**config.mk**
```make
export PLATFORM = asap7
export DESIGN_NAME = slice_height_engine
export DESIGN_NICKNAME = d
export VERILOG_FILES = /design/src/rtl/slice_height_engine.sv
export SDC_FILE = /design/constraint.sdc
export NUM_CORES = 1
export LEC_CHECK = 0
export ABC_AREA = 1
export BUFFER_PORTS_ARGS = -buffer_cell BUFx2_ASAP7_75t_R
export CAP_MARGIN = 0
export CORE_MARGIN = 3
export CORE_UTILIZATION = 62
export CORNER = WC
export CTS_CLUSTER_DIAMETER = 15
export DETAILED_ROUTE_END_ITERATION = 10
export GPL_TIMING_DRIVEN = 0
export PLACE_DENSITY = 0.9
export SYNTH_ARGS = -nofsm -noshare
export SYNTH_HDL_FRONTEND = slang
export SYNTH_SLANG_ARGS = --single-unit
```
**constraint.sdc**
```tcl
# times in ps, capacitances in fF
create_clock -name clock -period 1400 [get_ports clock]
set_input_delay 350 -clock clock [delete_from_list [all_inputs] [get_ports clock]]
set_output_delay 350 -clock clock [all_outputs]
set_load 0.5 [all_outputs]
```
**src/rtl/slice_height_engine.sv**
```systemverilog
// -----------------------------------------------------------------------------
// slice_height_engine
//
// Computes the projected wall-slice height for one screen column of a
// ray-casting renderer:
//   beta  = column*ANG_STEP - (NUM_COLS*ANG_STEP)/2      (signed ray offset)
//   alpha = view_angle + beta  (mod 2^ANGLE_W)           (absolute ray angle)
//   d     = nearer of the asserted horizontal / vertical wall hits
//   dc    = (d * cos|beta|) >> FRAC_W                    (fish-eye corrected)
//   h     = min(PROJ_CONST / dc, 2^HEIGHT_W-1)
// No hit or an out-of-range column gives h = 0; dc = 0 gives the maximum.
//
// Ports
//   clock, resetn       rising-edge clock, synchronous active-low reset
//   start/start_ready   request a column; start_ready is high only in IDLE
//   column_in           screen column, sampled with start
//   view_angle          player heading, sampled with start
//   cos_addr/cos_data   external cosine LUT; cos_addr = |beta|, data sampled
//                       at the end of COS (Q1.FRAC_W unsigned)
//   ray_req/ray_ack     wall-intersection request; ray_angle = alpha
//   hit_h/hit_v         wall found on horizontal / vertical grid
//   dist_h/dist_v       raw distances, captured with ray_ack
//   out_valid/out_ready result handshake; slice_height holds the result
//   state_dbg           current FSM state encoding
//   side                (SLICE_SIDE_EN only) 0 = horizontal, 1 = vertical hit
//
// Configuration macro: SLICE_SIDE_EN adds the side output and its register.
//
// Handshakes: every req/valid output stays asserted with its payload stable
// until the matching ack/ready is sampled high on a rising clock edge; the
// transfer happens on that edge and the output drops in the following cycle.
// start is only honoured while start_ready is high.
// -----------------------------------------------------------------------------
module slice_height_engine #(
  parameter int ANGLE_W    = 10,
  parameter int COL_W      = 8,
  parameter int NUM_COLS   = 160,
  parameter int ANG_STEP   = 1,
  parameter int DIST_W     = 13,
  parameter int FRAC_W     = 9,
  parameter int HEIGHT_W   = 7,
  parameter int PROJ_CONST = 8896,
  parameter int PROJ_W     = 14
) (
  input  logic                clock,
  input  logic                resetn,
  input  logic                start,
  output logic                start_ready,
  input  logic [COL_W-1:0]    column_in,
  input  logic [ANGLE_W-1:0]  view_angle,
  output logic [ANGLE_W-2:0]  cos_addr,
  input  logic [FRAC_W:0]     cos_data,
  output logic                ray_req,
  output logic [ANGLE_W-1:0]  ray_angle,
  input  logic                ray_ack,
  input  logic                hit_h,
  input  logic                hit_v,
  input  logic [DIST_W-1:0]   dist_h,
  input  logic [DIST_W-1:0]   dist_v,
  output logic                out_valid,
  input  logic                out_ready,
  output logic [HEIGHT_W-1:0] slice_height,
  output logic [2:0]          state_dbg
`ifdef SLICE_SIDE_EN
  ,
  output logic                side
`endif
);

  localparam int HALF_SPAN = (NUM_COLS * ANG_STEP) / 2;
  localparam int CNT_W     = (PROJ_W > 1) ? $clog2(PROJ_W) : 1;
  localparam int PROD_W    = DIST_W + FRAC_W + 1;

  localparam logic [COL_W:0]        NUM_COLS_L = (COL_W + 1)'(NUM_COLS);
  localparam logic [PROJ_W-1:0]     PROJ_L     = PROJ_W'(PROJ_CONST);
  localparam logic [PROJ_W-1:0]     H_MAX_Q    = PROJ_W'((2 ** HEIGHT_W) - 1);
  localparam logic [CNT_W-1:0]      CNT_LAST   = CNT_W'(PROJ_W - 1);

  typedef enum logic [2:0] {
    S_IDLE    = 3'd0,
    S_ANGLE   = 3'd1,
    S_COS     = 3'd2,
    S_RAY     = 3'd3,
    S_SELECT  = 3'd4,
    S_CORRECT = 3'd5,
    S_DIVIDE  = 3'd6,
    S_OUT     = 3'd7
  } state_t;

  state_t state, state_next;

  // Latched request
  logic [COL_W-1:0]   col_q;
  logic [ANGLE_W-1:0] view_q;

  // Angle stage
  logic [ANGLE_W-1:0] beta_q;
  logic [ANGLE_W-1:0] alpha_q;

  // Cosine and ray results
  logic [FRAC_W:0]    cos_q;
  logic               hit_h_q;
  logic               hit_v_q;
  logic [DIST_W-1:0]  dist_h_q;
  logic [DIST_W-1:0]  dist_v_q;

  // Selected and corrected distance
  logic [DIST_W-1:0]  d_q;
  logic [DIST_W-1:0]  dc_q;

  // Restoring divider
  logic [DIST_W:0]    rem_q;
  logic [PROJ_W-1:0]  dvd_q;
  logic [PROJ_W-1:0]  quo_q;
  logic [CNT_W-1:0]   cnt_q;

  logic [HEIGHT_W-1:0] height_q;

  // ---------------------------------------------------------------------------
  // Combinational datapath
  // ---------------------------------------------------------------------------
  logic signed [31:0]  beta_wide;
  logic [ANGLE_W-1:0]  beta_n;
  logic [ANGLE_W-1:0]  beta_abs;
  logic                col_oor;
  logic                any_hit;
  logic                pick_v;
  logic [DIST_W-1:0]   d_sel;
  logic [PROD_W-1:0]   prod;
  logic [DIST_W-1:0]   dc_n;
  logic [DIST_W:0]     rem_shift;
  logic                rem_ge;
  logic [DIST_W:0]     rem_n;
  logic [PROJ_W-1:0]   quo_n;
  logic [HEIGHT_W-1:0] quo_sat;
  logic                div_last;

  assign beta_wide = $signed(32'(col_q)) * ANG_STEP - HALF_SPAN;
  assign beta_n    = beta_wide[ANGLE_W-1:0];
  assign col_oor   = ({1'b0, col_q} >= NUM_COLS_L);

  // |beta| from the registered two's-complement value, so cos_addr is held
  // for as long as beta_q is.
  assign beta_abs  = beta_q[ANGLE_W-1] ? (~beta_q + 1'b1) : beta_q;

  // Both hits: vertical wins only when strictly nearer.
  assign any_hit = hit_h_q | hit_v_q;
  assign pick_v  = hit_v_q & (~hit_h_q | (dist_v_q < dist_h_q));
  assign d_sel   = pick_v ? dist_v_q : dist_h_q;

  assign prod = PROD_W'(d_q) * PROD_W'(cos_q);
  assign dc_n = prod[FRAC_W +: DIST_W];

  // Partial remainder stays below dc_q (< 2^DIST_W), so its top bit can be
  // dropped before shifting in the next dividend bit.
  assign rem_shift = {rem_q[DIST_W-1:0], dvd_q[PROJ_W-1]};
  assign rem_ge    = (rem_shift >= {1'b0, dc_q});
  assign rem_n     = rem_ge ? (rem_shift - {1'b0, dc_q}) : rem_shift;
  assign quo_n     = {quo_q[PROJ_W-2:0], rem_ge};
  assign quo_sat   = (quo_n > H_MAX_Q) ? {HEIGHT_W{1'b1}} : quo_n[HEIGHT_W-1:0];
  assign div_last  = (cnt_q == CNT_LAST);

  // ---------------------------------------------------------------------------
  // FSM
  // ---------------------------------------------------------------------------
  always_ff @(posedge clock) begin
    if (!resetn) state <= S_IDLE;
    else         state <= state_next;
  end

  always_comb begin
    state_next = state;
    case (state)
      S_IDLE:    if (start) state_next = S_ANGLE;
      S_ANGLE:   state_next = col_oor ? S_OUT : S_COS;
      S_COS:     state_next = S_RAY;
      S_RAY:     if (ray_ack) state_next = S_SELECT;
      S_SELECT:  state_next = any_hit ? S_CORRECT : S_OUT;
      S_CORRECT: state_next = (dc_n == '0) ? S_OUT : S_DIVIDE;
      S_DIVIDE:  if (div_last) state_next = S_OUT;
      S_OUT:     if (out_ready) state_next = S_IDLE;
      default:   state_next = S_IDLE;
    endcase
  end

  // ---------------------------------------------------------------------------
  // Datapath registers
  // ---------------------------------------------------------------------------
  always_ff @(posedge clock) begin
    if (!resetn) begin
      col_q    <= '0;
      view_q   <= '0;
      beta_q   <= '0;
      alpha_q  <= '0;
      cos_q    <= '0;
      hit_h_q  <= 1'b0;
      hit_v_q  <= 1'b0;
      dist_h_q <= '0;
      dist_v_q <= '0;
      d_q      <= '0;
      dc_q     <= '0;
      rem_q    <= '0;
      dvd_q    <= '0;
      quo_q    <= '0;
      cnt_q    <= '0;
      height_q <= '0;
    end else begin
      case (state)
        S_IDLE: begin
          if (start) begin
            col_q  <= column_in;
            view_q <= view_angle;
          end
        end
        S_ANGLE: begin
          beta_q  <= beta_n;
          alpha_q <= view_q + beta_n;
          if (col_oor) height_q <= '0;
        end
        S_COS: begin
          cos_q <= cos_data;
        end
        S_RAY: begin
          if (ray_ack) begin
            hit_h_q  <= hit_h;
            hit_v_q  <= hit_v;
            dist_h_q <= dist_h;
            dist_v_q <= dist_v;
          end
        end
        S_SELECT: begin
          d_q <= d_sel;
          if (!any_hit) height_q <= '0;
        end
        S_CORRECT: begin
          dc_q  <= dc_n;
          rem_q <= '0;
          dvd_q <= PROJ_L;
          quo_q <= '0;
          cnt_q <= '0;
          if (dc_n == '0) height_q <= {HEIGHT_W{1'b1}};
        end
        S_DIVIDE: begin
          rem_q <= rem_n;
          dvd_q <= {dvd_q[PROJ_W-2:0], 1'b0};
          quo_q <= quo_n;
          cnt_q <= cnt_q + 1'b1;
          if (div_last) height_q <= quo_sat;
        end
        default: ;
      endcase
    end
  end

`ifdef SLICE_SIDE_EN
  logic side_q;

  // Side follows the selected axis; no hit and out-of-range columns give 0.
  always_ff @(posedge clock) begin
    if (!resetn) begin
      side_q <= 1'b0;
    end else if (state == S_ANGLE && col_oor) begin
      side_q <= 1'b0;
    end else if (state == S_SELECT) begin
      side_q <= any_hit & pick_v;
    end
  end

  assign side = side_q;
`endif

  // ---------------------------------------------------------------------------
  // Outputs
  // ---------------------------------------------------------------------------
  assign start_ready  = (state == S_IDLE);
  assign ray_req      = (state == S_RAY);
  assign out_valid    = (state == S_OUT);
  assign ray_angle    = alpha_q;
  assign cos_addr     = beta_abs[ANGLE_W-2:0];
  assign slice_height = height_q;
  assign state_dbg    = state;

endmodule

```
==> metrics.md, run 1 <==
| Metric | Value |
|---|---|
| Worst-skew pair later-pin latency | `129 ps` |
| Reg2reg start | `cos_q[6]` |
| Placeable Area | `284.7 sq um` |
| FMAX | `753.4 MHz` |
| CTS root buf | `BUFx4` |
| Detail Placement HPWL | `3021 microns` |
| Routability Congestion | `0.6040` |
| Final setup fails | `0` |
| ANT nets after route | `0` |
| Leakage | `2.716 uW` |
| Yosys top cell area share | `0.2401` |
| Design area | `between 150 and 200 sq um` |
| Synth warn | `1` |
| Post-Syn Area | `181.0 sq um` |
| Seq/Total Area, Yosys | `0.2401` |
| Synthesis-stage register bit count | `around 150` |
| Worst Hold Path EP | `ray_angle[2]` |
| Final net count | `1,828` |
| Syn nets | `1,717` |
| Clock power frac | `0.336` |
| WL/cell | `2.025 microns` |
| Clock Tree Buf Depth | `2` |
| Post-CTS sizing | `0` |
| FF/Latch Area | `approximately 43 sq um` |
| Share of cells above drive strength 1 | `0.3292` |
| Total gr overflow | `0` |
| Via count | `12,910` |
| Clk slew on worst S/H paths | `29 ps` |
| Setup crit end kind | `register` |
| Delay of the slowest critical-path stage | `93 ps` |
| Int Power | `217.6 uW` |
| Final Skew | `between 9 and 10 ps` |
| GR Util All Layers | `0.08462` |
| Critical Path Source Type | `register` |
| XOR/XNOR share of the synthesized area | `0.08024` |
| Pre-antenna DRT Iters | `4` |
| R2R Setup Slk | `73 ps` |
| Ys async rst share | `0` |
| Post-CTS Setup Bufs | `0` |
| Hold_buf cts | `0` |
| Placed instance area | `191.3 sq um` |
| Combinational share of power | `0.281` |
| Hold Path Class | `register to register` |
| RSZ-0062 raised after global routing | `no` |
| Final setup TNS | `0 ps` |
| Compound-gate portion of the synthesized area | `0.2330` |
| Switching Fraction | `0.2978` |
| Fillcell total | `1,341` |
| DR iter-0 viols | `204` |
| Final hold vios | `0` |
| Syn Area/Cell | `roughly 0.12 sq um` |
| Final Critical Period | `1327 ps` |
| Total Die Area | `532.9 sq um` |
| Total Power | `313.8 uW` |
| Slew margin rel. | `0.3358` |
| Most common cell in the netlist | `INVx1` |
| Yosys top cell by area | `DFFHQNx1` |
| Die width | `approximately 23 microns` |
| Hold depth | `1` |
| Post-synth top cells | `274 x INVx1, 175 x NOR2x1, 149 x DFFHQNx1, 140 x BUFx2, 103 x AO21x1` |
| CTS tree | `done` |
| Dpl ws | `93.01 ps` |
| Crit-path max FO | `10` |
| Reg2reg path depth | `26` |
| Die height | `~23 microns` |
| Post-synthesis adder-cell area fraction | `0.1007` |
| Post-synth cell types | `44` |
| Vias in the first global route | `12,360` |
| Sequential Power Share | `0.383` |
| Max Cap Viol | `0` |
| Syn Inst Count | `1,568` |
| CP max stage cell | `FAx1` |
| WP data required | `between 1000 and 1500 ps` |
| Crit path DAT | `1427 ps` |
| Multi-input gate area | `114.2 sq um` |
| Status | `finished clean` |
| Setup ws final | `72.63 ps` |
| Largest net degree at the start of global routing | `17` |
| Post-route DRC | `0` |
| Pwr dens | `1589 nW/um^2` |
| First-pass GRT wire length | `about 6000 microns` |
| Worst vdd ir | `between 1 and 1.5 mV` |
| Htree depth | `4` |
| Critical path class | `register to register` |
| Core Rows | `62` |
| # clock sinks | `about 150` |
| Hold path startpoint | `ray_angle[2]` |
| Simple-Gate Fraction of Synth Area | `0.2170` |
| Final core utilization | `0.6933` |
| Main synth FF type | `DFFHQNx1` |
| Ports | `93` |
| Final Cycle Share | `0.9481` |
| Ant. Diodes | `0` |
| Vias/cell | `7.109` |
| Initial Utilization | `0.6355` |
| Area Growth Syn to Fin | `9.096%` |
| CTS Buf Count | `17` |
| Max Slew Vio Count | `0` |
| P_sw | `93.46 uW` |
| Routed WL | `3677 microns` |
| Top cells by area, synth | `DFFHQNx1 24%, FAx1 9.9%, NOR2x1 8.5%` |
| Reg2reg end | `slice_height[4]` |
| PortBufs | `92` |
| Largest family of logic cells by synthesized area | `compound AO/OA/AOI/OAI gates` |
| Transition time of the tightest slew-check pin | `212.5 ps` |
==> flip-flops by register name, indices dropped and copies added (netlist names), 13 cells and up <==
signal / count
rem_q: 13
d_q: 13
dc_q: 13
dist_h_q: 13
quo_q: 13
dist_v_q: 13
==> stage by stage <==
stage | instances | hold slack [ps]
floorplan | 1568 | 75.57
global placement | 1784 | 77.75
detailed placement | 1784 | 79.77
CTS | 1816 | 79.92
global route | 1816 | 83.61
finish | 1816 | 79.28
==> worst max path at each step <==
stage               cells after the start               to  startpoint
finish                                 26  slice_height[4]    cos_q[6]
global route                           25  slice_height[4]    cos_q[4]
global placement                       25  slice_height[5]    cos_q[5]
detailed placement                     27  slice_height[0]    cos_q[2]
floorplan                              27  slice_height[0]      d_q[2]
CTS                                    26  slice_height[4]    cos_q[5]
==> cell families (layout without fill, tap and decap cells) <==
logic type | after synthesis | count (layout)
compound gates | 384 | 384
fa+ha+maj | 90 | 90
simple gates | 429 | 429
xor+xnor | 90 | 90
flops | 149 | 149
buf+inv | 426 | 550
==> metal layers <==
metal  part of all wire  wire [microns]  track usage  up-vias
M5                0.028             103      0.01832        2
M1                    -               -            -     4925
M6                    0               0            0        0
M7                    0               0            0        -
M2                 0.32            1183       0.1747     7110
M3                 0.52            1907       0.1828      768
M4                 0.13             482      0.03194      105
==> cell usage in the layout, fill, tap and decap left out, types with 4 or more instances in the layout <==
master    count
AND2x2       64
AND3x1       43
AO21x1      103
AO22x1        6
AO32x1       15
AOI21x1      85
AOI221x1      4
BUFx10       17
BUFx2       232
DFFHQNx1    149
FAx1         88
INVx1       274
INVx2         5
INVx3         4
INVx5         4
NAND2x1      96
NAND3x1      14
NOR2x1      175
NOR2x2        5
OA211x2      60
OA21x2       50
OAI21x1      43
OAI22x1       9
OR2x2         8
OR3x1        11
OR4x1         6
XNOR2x2      23
XOR2x1        4
XOR2x2       61
==> power by group through the flow <==
stage               registers (uW)  clock network [uW]  logic (uW)
global placement               123                   0        86.5
finish                         120                 105        88.3
floorplan                      122                   0        72.4
global route                   121                 109        92.3
CTS                            120                 106        88.3
detailed placement             123                   0        87.6
==> critical path: cells and delay by family, from the launching register on <==
| family | cells | cell delay, ps |
|---|---|---|
| and+or+nand+nor | 7 | 259 |
| xor gates and xnor gates | 1 | 67 |
| AOI/OAI and AO/OA | 6 | 244 |
| buffers and inverters | 7 | 268 |
| adders and majority gates | 5 | 373 |
| DFF | 1 | 76 |
==> layout make-up <==
class,instances,share of cell area
multi-input cells,993,0.5784
inverters,279,0.06218
plain buffers,147,0.05598
flip-flops and latches,149,0.2201
repair buffers,92,0.03397
well taps,124,0.01831
clock buffers,22,0.02533
clock inverters,10,0.005760
No activity file was read; power rests on OpenSTA's default activity.
==> run 2, diff against run 1 <==
--- a/config.mk
+++ b/config.mk
@@ -9,12 +9,12 @@
 export BUFFER_PORTS_ARGS = -buffer_cell BUFx2_ASAP7_75t_R
 export CAP_MARGIN = 0
 export CORE_MARGIN = 3
-export CORE_UTILIZATION = 62
+export CORE_UTILIZATION = 45
 export CORNER = WC
 export CTS_CLUSTER_DIAMETER = 15
 export DETAILED_ROUTE_END_ITERATION = 10
 export GPL_TIMING_DRIVEN = 0
-export PLACE_DENSITY = 0.9
+export PLACE_DENSITY = 0.71
 export SYNTH_ARGS = -nofsm -noshare
 export SYNTH_HDL_FRONTEND = slang
 export SYNTH_SLANG_ARGS = --single-unit
==> constraint.sdc (replaced) <==
# times in ps, capacitances in fF
create_clock -name clock -period 1350 [get_ports clock]
set_input_delay 337.5 -clock clock [delete_from_list [all_inputs] [get_ports clock]]
set_output_delay 337.5 -clock clock [all_outputs]
set_load 0.5 [all_outputs]
==> run 2 against run 1 <==
Combinational power up 3.6%. Flip-flop and latch count unchanged. First-iteration DRC count up 37%. Clock power up 13%. Hold slack better by 1.3 ps. Sequential share of layout area down 0.21 points. Maximum frequency up 3.5%. Worst setup slack worse by 5.0 ps. Total power up 6.8%. Final cell count up 1.4%. Largest power group unchanged.
==> metrics.md, run 2 (same netlist as run 1, synthesis figures left out) <==
| Metric | Value |
|---|---|
| Detail Placement HPWL | `3076 microns` |
| Routability Congestion | `0.5692` |
| Final setup TNS | `0 ps` |
| Final hold vios | `0` |
| DR WL M3 | `about 1800 microns` |
| Most frequent cells in the layout | `274 x INVx1, 229 x BUFx2, 175 x NOR2x1` |
| Pwr dens | `roughly 1700 nW/um^2` |
| Worst vdd ir | `0.8569 mV` |
| Multi-input gate area | `114.2 sq um` |
| FMAX | `just under 800 MHz` |
| Final net count | `1,831` |
| Placeable Area | `393.8 sq um` |
| M2 WL | `1369 microns` |
| First-pass GRT wire length | `5883 microns` |
| Area Growth Syn to Fin | `10.14%` |
| # clock sinks | `149` |
| Vias in the first global route | `~12,000` |
| Total Die Area | `678.8 sq um` |
| CTS root buf | `BUFx4` |
| Post-route DRC | `0` |
| Max Cap Viol | `0` |
| Pre-antenna DRT Iters | `4` |
| Commonest non-fill, non-tap cell in the layout | `INVx1` |
| Htree depth | `4` |
| Setup ws final | `67.60 ps` |
| Final setup fails | `0` |
| Routed WL | `3680 microns` |
| Ant. Diodes | `0` |
| Clock Tree Buf Depth | `2` |
| Initial Utilization | `0.4595` |
| Crit-path max FO | `10` |
| Dpl ws | `around 40 ps` |
| WP data required | `1452 ps` |
| Worst-skew pair later-pin latency | `134 ps` |
| Setup crit end kind | `register` |
| Die width | `26.05 microns` |
| Crit path DAT | `1385 ps` |
| ANT nets after route | `0` |
| Largest net degree at the start of global routing | `17` |
| Hold Path Class | `register to register` |
| Leakage | `roughly 2.7 uW` |
| Critical Path Source Type | `register` |
| Core Rows | `73` |
| PortBufs | `92` |
| Die height | `between 20 and 30 microns` |
| M4 wire len | `between 400 and 500 microns` |
| Final Critical Period | `1282 ps` |
| Final Skew | `11.25 ps` |
| Final Cycle Share | `0.9499` |
| Status | `finished clean` |
| Critical path class | `register to register` |
| Share of cells above drive strength 1 | `0.3304` |
| Ports | `just over 90` |
| FF/Latch Area | `43.45 sq um` |
| Total gr overflow | `0` |
| CTS Buf Count | `17` |
| DR iter-0 viols | `280` |
| Transition time of the tightest slew-check pin | `just over 200 ps` |
| CTS tree | `done` |
| Via count | `12,470` |
| WL/cell | `1.999 microns` |
| Clk slew on worst S/H paths | `24 ps` |
| Vias/cell | `6.775` |
| Max Slew Vio Count | `0` |
| GR Util All Layers | `0.06679` |
| Slew margin rel. | `0.3662` |
| Fillcell total | `between 2,000 and 2,500` |
==> run 2: worst max-delay path: stages (launching register included) <==
cell and delay [ps]:
DFFHQNx1 106, BUFx2 80, NOR2x1 40, FAx1 65, INVx1 27, FAx1 63, INVx1 30, FAx1 67
INVx1 31, FAx1 85, INVx1 39, FAx1 95, NOR2x1 57, NOR2x1 41, AND2x2 42, OA211x2 53
AO21x1 41, AOI21x1 28, XNOR2x2 66, INVx1 21, OAI21x1 19, NOR2x1 20, NAND3x1 26, OAI21x1 28
BUFx6f 38, NAND3x1 18, AOI21x1 19
==> run 2: metal layers <==
layer  part of all wire  GRT usage
M7                    0          0
M6                    0          0
M4                 0.12    0.02932
M2                 0.37     0.1494
M3                 0.48     0.1323
M5                0.024    0.01338
==> run 2: through the flow <==
stage | instances | instance area, sq um | utilization | hold WS [ps] | total power, uW
after detailed placement | 1806 | 191.9 | 0.4874 | 78.44 | 219.2
after CTS | 1838 | 198.9 | 0.5050 | 79.15 | 336.0
after floorplan | 1568 | 181.0 | - | 75.57 | 201.8
after global placement | 1806 | 191.9 | 0.4874 | 77.93 | 218.5
after global routing | 1841 | 199.3 | 0.5061 | 80.69 | 344.7
final | 1841 | 199.3 | 0.5061 | 80.62 | 335.3
==> run 2: worst paths after layout <==
check / start / slack [ps] / cells past startpoint / end
worst min register to register: ray_angle[3] / 81 / 1 / ray_angle[3]
worst max-delay path: d_q[4] / 68 / 26 / slice_height[0]
worst min-delay path: ray_angle[3] / 81 / 1 / ray_angle[3]
worst max register to register: d_q[4] / 68 / 26 / slice_height[0]
==> run 2: where the power goes <==
group	leakage (uW)	total, uW	switching [uW]	internal (uW)
clock	0.137	119	46.3	73.0
sequential	0.386	124	7.58	116
combinational	2.23	91.5	45.0	44.3
==> run 2: what timing repair did <==
action                                  CTS  global route
resized for setup                         0             3
hold buffers                              0             0
setup buffers                             0             3
endpoints found under the setup margin    0             7
==> run 2: cell type report <==
type                    count  share of cell area
plain buffers             147             0.05567
inverters                 279             0.06159
clock inverters             9            0.007169
repair buffers             95             0.03555
clock buffers              23             0.02772
multi-input cells         993              0.5729
well taps                 146             0.02136
flip-flops and latches    149              0.2180
==> run 3, diff against run 2 <==
--- a/config.mk
+++ b/config.mk
@@ -9,12 +9,12 @@
 export BUFFER_PORTS_ARGS = -buffer_cell BUFx2_ASAP7_75t_R
 export CAP_MARGIN = 0
 export CORE_MARGIN = 3
-export CORE_UTILIZATION = 45
+export CORE_UTILIZATION = 60
 export CORNER = WC
 export CTS_CLUSTER_DIAMETER = 15
 export DETAILED_ROUTE_END_ITERATION = 10
 export GPL_TIMING_DRIVEN = 0
-export PLACE_DENSITY = 0.71
+export PLACE_DENSITY = 0.88
 export SYNTH_ARGS = -nofsm -noshare
 export SYNTH_HDL_FRONTEND = slang
 export SYNTH_SLANG_ARGS = --single-unit
==> run 3 against run 2 <==
Maximum frequency is 0.59% lower. Largest cell class unchanged. Sequential power hardly changed. Total power is 1.9% lower. Hold slack worse by 2.6 ps. Critical endpoint unchanged. Critical path depth is 1 higher. Design area is 0.64% lower. Die area is 20% lower. Core utilization is 17 points higher. Wire length is 0.82% lower. Largest power group unchanged.
==> metrics.md, run 3 (same netlist as run 1, synthesis figures left out) <==
| Metric | Value |
|---|---|
| Final setup fails | `0` |
| Placeable Area | `294.9 sq um` |
| Clock power frac | `0.344` |
| CTS root buf | `BUFx4` |
| Hold depth | `1` |
| # clock sinks | `149` |
| Area Growth Syn to Fin | `9.427%` |
| Reg2reg path depth | `27` |
| Total gr overflow | `0` |
| Clk slew on worst S/H paths | `25 ps` |
| Via count | `approximately 13,000` |
| Sequential Power Share | `0.379` |
| Pre-antenna DRT Iters | `4` |
| Status | `finished clean` |
| Setup ws final | `59.98 ps` |
| Commonest non-fill, non-tap cell in the layout | `INVx1` |
| Critical Path Source Type | `register` |
| GR Util All Layers | `0.08227` |
| Worst-skew pair later-pin latency | `approximately 130 ps` |
| Worst Hold Path EP | `ray_angle[2]` |
| Pwr dens | `1661 nW/um^2` |
| Detail Placement HPWL | `roughly 3000 microns` |
| RSZ-0062 raised after global routing | `no` |
| Max Cap Viol | `0` |
| Final core utilization | `0.6716` |
| Total Power | `329.0 uW` |
| First-pass GRT wire length | `5884 microns` |
| WL/cell | `2.003 microns` |
| Transition time of the tightest slew-check pin | `a little over 200 ps` |
| DR iter-0 viols | `about 250` |
| PortBufs | `92` |
| Post-route DRC | `0` |
| R2R Setup Slk | `60 ps` |
| Vias/cell | `7.012` |
| Vias in the first global route | `about 12,000` |
| Design area | `198.0 sq um` |
| P_sw | `about 94 uW` |
| Htree depth | `4` |
| Die height | `23.37 microns` |
| Hold Path Class | `register to register` |
| FMAX | `775.2 MHz` |
| Fillcell total | `1,429` |
| Hold_buf cts | `0` |
| Reg2reg end | `slice_height[0]` |
| Leakage | `2.738 uW` |
| Switching Fraction | `0.2858` |
| Placed instance area | `191.3 sq um` |
| Final setup TNS | `0 ps` |
| Final hold vios | `0` |
| Crit path DAT | `approximately 1400 ps` |
| Crit-path max FO | `10` |
| Setup crit end kind | `register` |
| Ant. Diodes | `0` |
| Final Critical Period | `between 1000 and 1500 ps` |
| Critical path class | `register to register` |
| Routability Congestion | `0.5950` |
| Hold path startpoint | `ray_angle[2]` |
| Final net count | `between 1,500 and 2,000` |
| Final Cycle Share | `0.9556` |
| Share of cells above drive strength 1 | `0.3308` |
| Initial Utilization | `0.6138` |
| Ports | `93` |
| CTS tree | `done` |
| Slew margin rel. | `0.3635` |
| WP data required | `1448 ps` |
| Die width | `23.37 microns` |
| Final Skew | `8.843 ps` |
| Routed WL | `3650 microns` |
| Max Slew Vio Count | `0` |
| CTS Buf Count | `17` |
| Combinational share of power | `0.278` |
| Most frequent cells in the layout | `274 x INVx1, 235 x BUFx2, 175 x NOR2x1` |
| Largest net degree at the start of global routing | `17` |
| Core Rows | `63` |
| Int Power | `~230 uW` |
| ANT nets after route | `0` |
| Reg2reg start | `cos_q[6]` |
| Worst vdd ir | `1.321 mV` |
| Clock Tree Buf Depth | `2` |
| Total Die Area | `546.0 sq um` |
| Dpl ws | `42.06 ps` |
run 3: cell count changes in the layout (fill, tap and decap cells not counted), sizes merged:
cell	before	now
INV	286	285
CKINVDC	2	0
BUF	265	269
run 3: layout make-up:
cell class                      count  area [sq um]  area share
Clock buffer                       26         5.701     0.02879
Sequential cell                   149         43.45      0.2194
Clock inverter                      6        0.5249    0.002651
Timing Repair Buffer               96         7.159     0.03615
Multi-Input combinational cell    993         114.2      0.5766
Inverter                          279         12.28     0.06199
Tap cell                          126         3.674     0.01855
Buffer                            147         11.05     0.05581
run 3: routing by layer:
metal  GRT usage  wire [microns]  share of wire  vias to the layer above
M1             -               -              -                     4935
M2        0.1785            1224           0.34                     6956
M3        0.1727            1843           0.50                      779
M4       0.02936             476           0.13                      105
M5       0.01660             105          0.029                        0
M6             0               0              0                        0
M7             0               0              0                        -
run 3: how the worst max path moves through the flow:
stage / from / end / slack, ps / cells after the start
finish: cos_q[6] / slice_height[0] / 60 / 27
global route: cos_q[4] / slice_height[0] / 3 / 26
CTS: cos_q[6] / slice_height[2] / 33 / 25
detailed placement: cos_q[6] / slice_height[0] / 42 / 25
global placement: cos_q[4] / slice_height[6] / 69 / 24
floorplan: d_q[2] / slice_height[0] / 172 / 27
run 3: power by group through the flow:
stage          clock (uW)  sequential (uW)  combinational [uW]
2_1_floorplan           0              127                75.0
3_3_place_gp            0              128                89.9
3_5_place_dp            0              128                90.9
4_1_cts               113              125                91.3
5_1_grt               117              125                95.5
6_report              113              125                91.4
run 3: repair_timing:
item / 4_1_cts / 5_1_grt
setup buffers: 0 / 4
gates resized for setup: 0 / 0
setup endpoints to repair: 0 / 7
run 3: worst max-delay path: stages, from the launching register on:
cell and delay, ps:
DFFHQNx1 75, BUFx2 49, BUFx2 74, NOR2x1 41, FAx1 70, INVx1 29, FAx1 71, INVx1 33
FAx1 64, INVx1 29, FAx1 68, INVx1 30, FAx1 94, NOR2x1 60, NOR2x1 42, AND2x2 43
OA211x2 53, AO21x1 42, AOI21x1 30, XNOR2x2 66, INVx1 20, OAI21x1 19, NOR2x1 20, NAND3x1 26
OAI21x1 27, BUFx6f 37, NAND3x1 19, AOI21x1 21
run 3: metrics by stage:
step / std cells / hold slack (ps)
floorplan: 1568 / 75.57
global placement: 1786 / 77.79
detailed placement: 1786 / 78.29
CTS: 1818 / 78.52
global route: 1822 / 81.92
finish: 1822 / 78.07
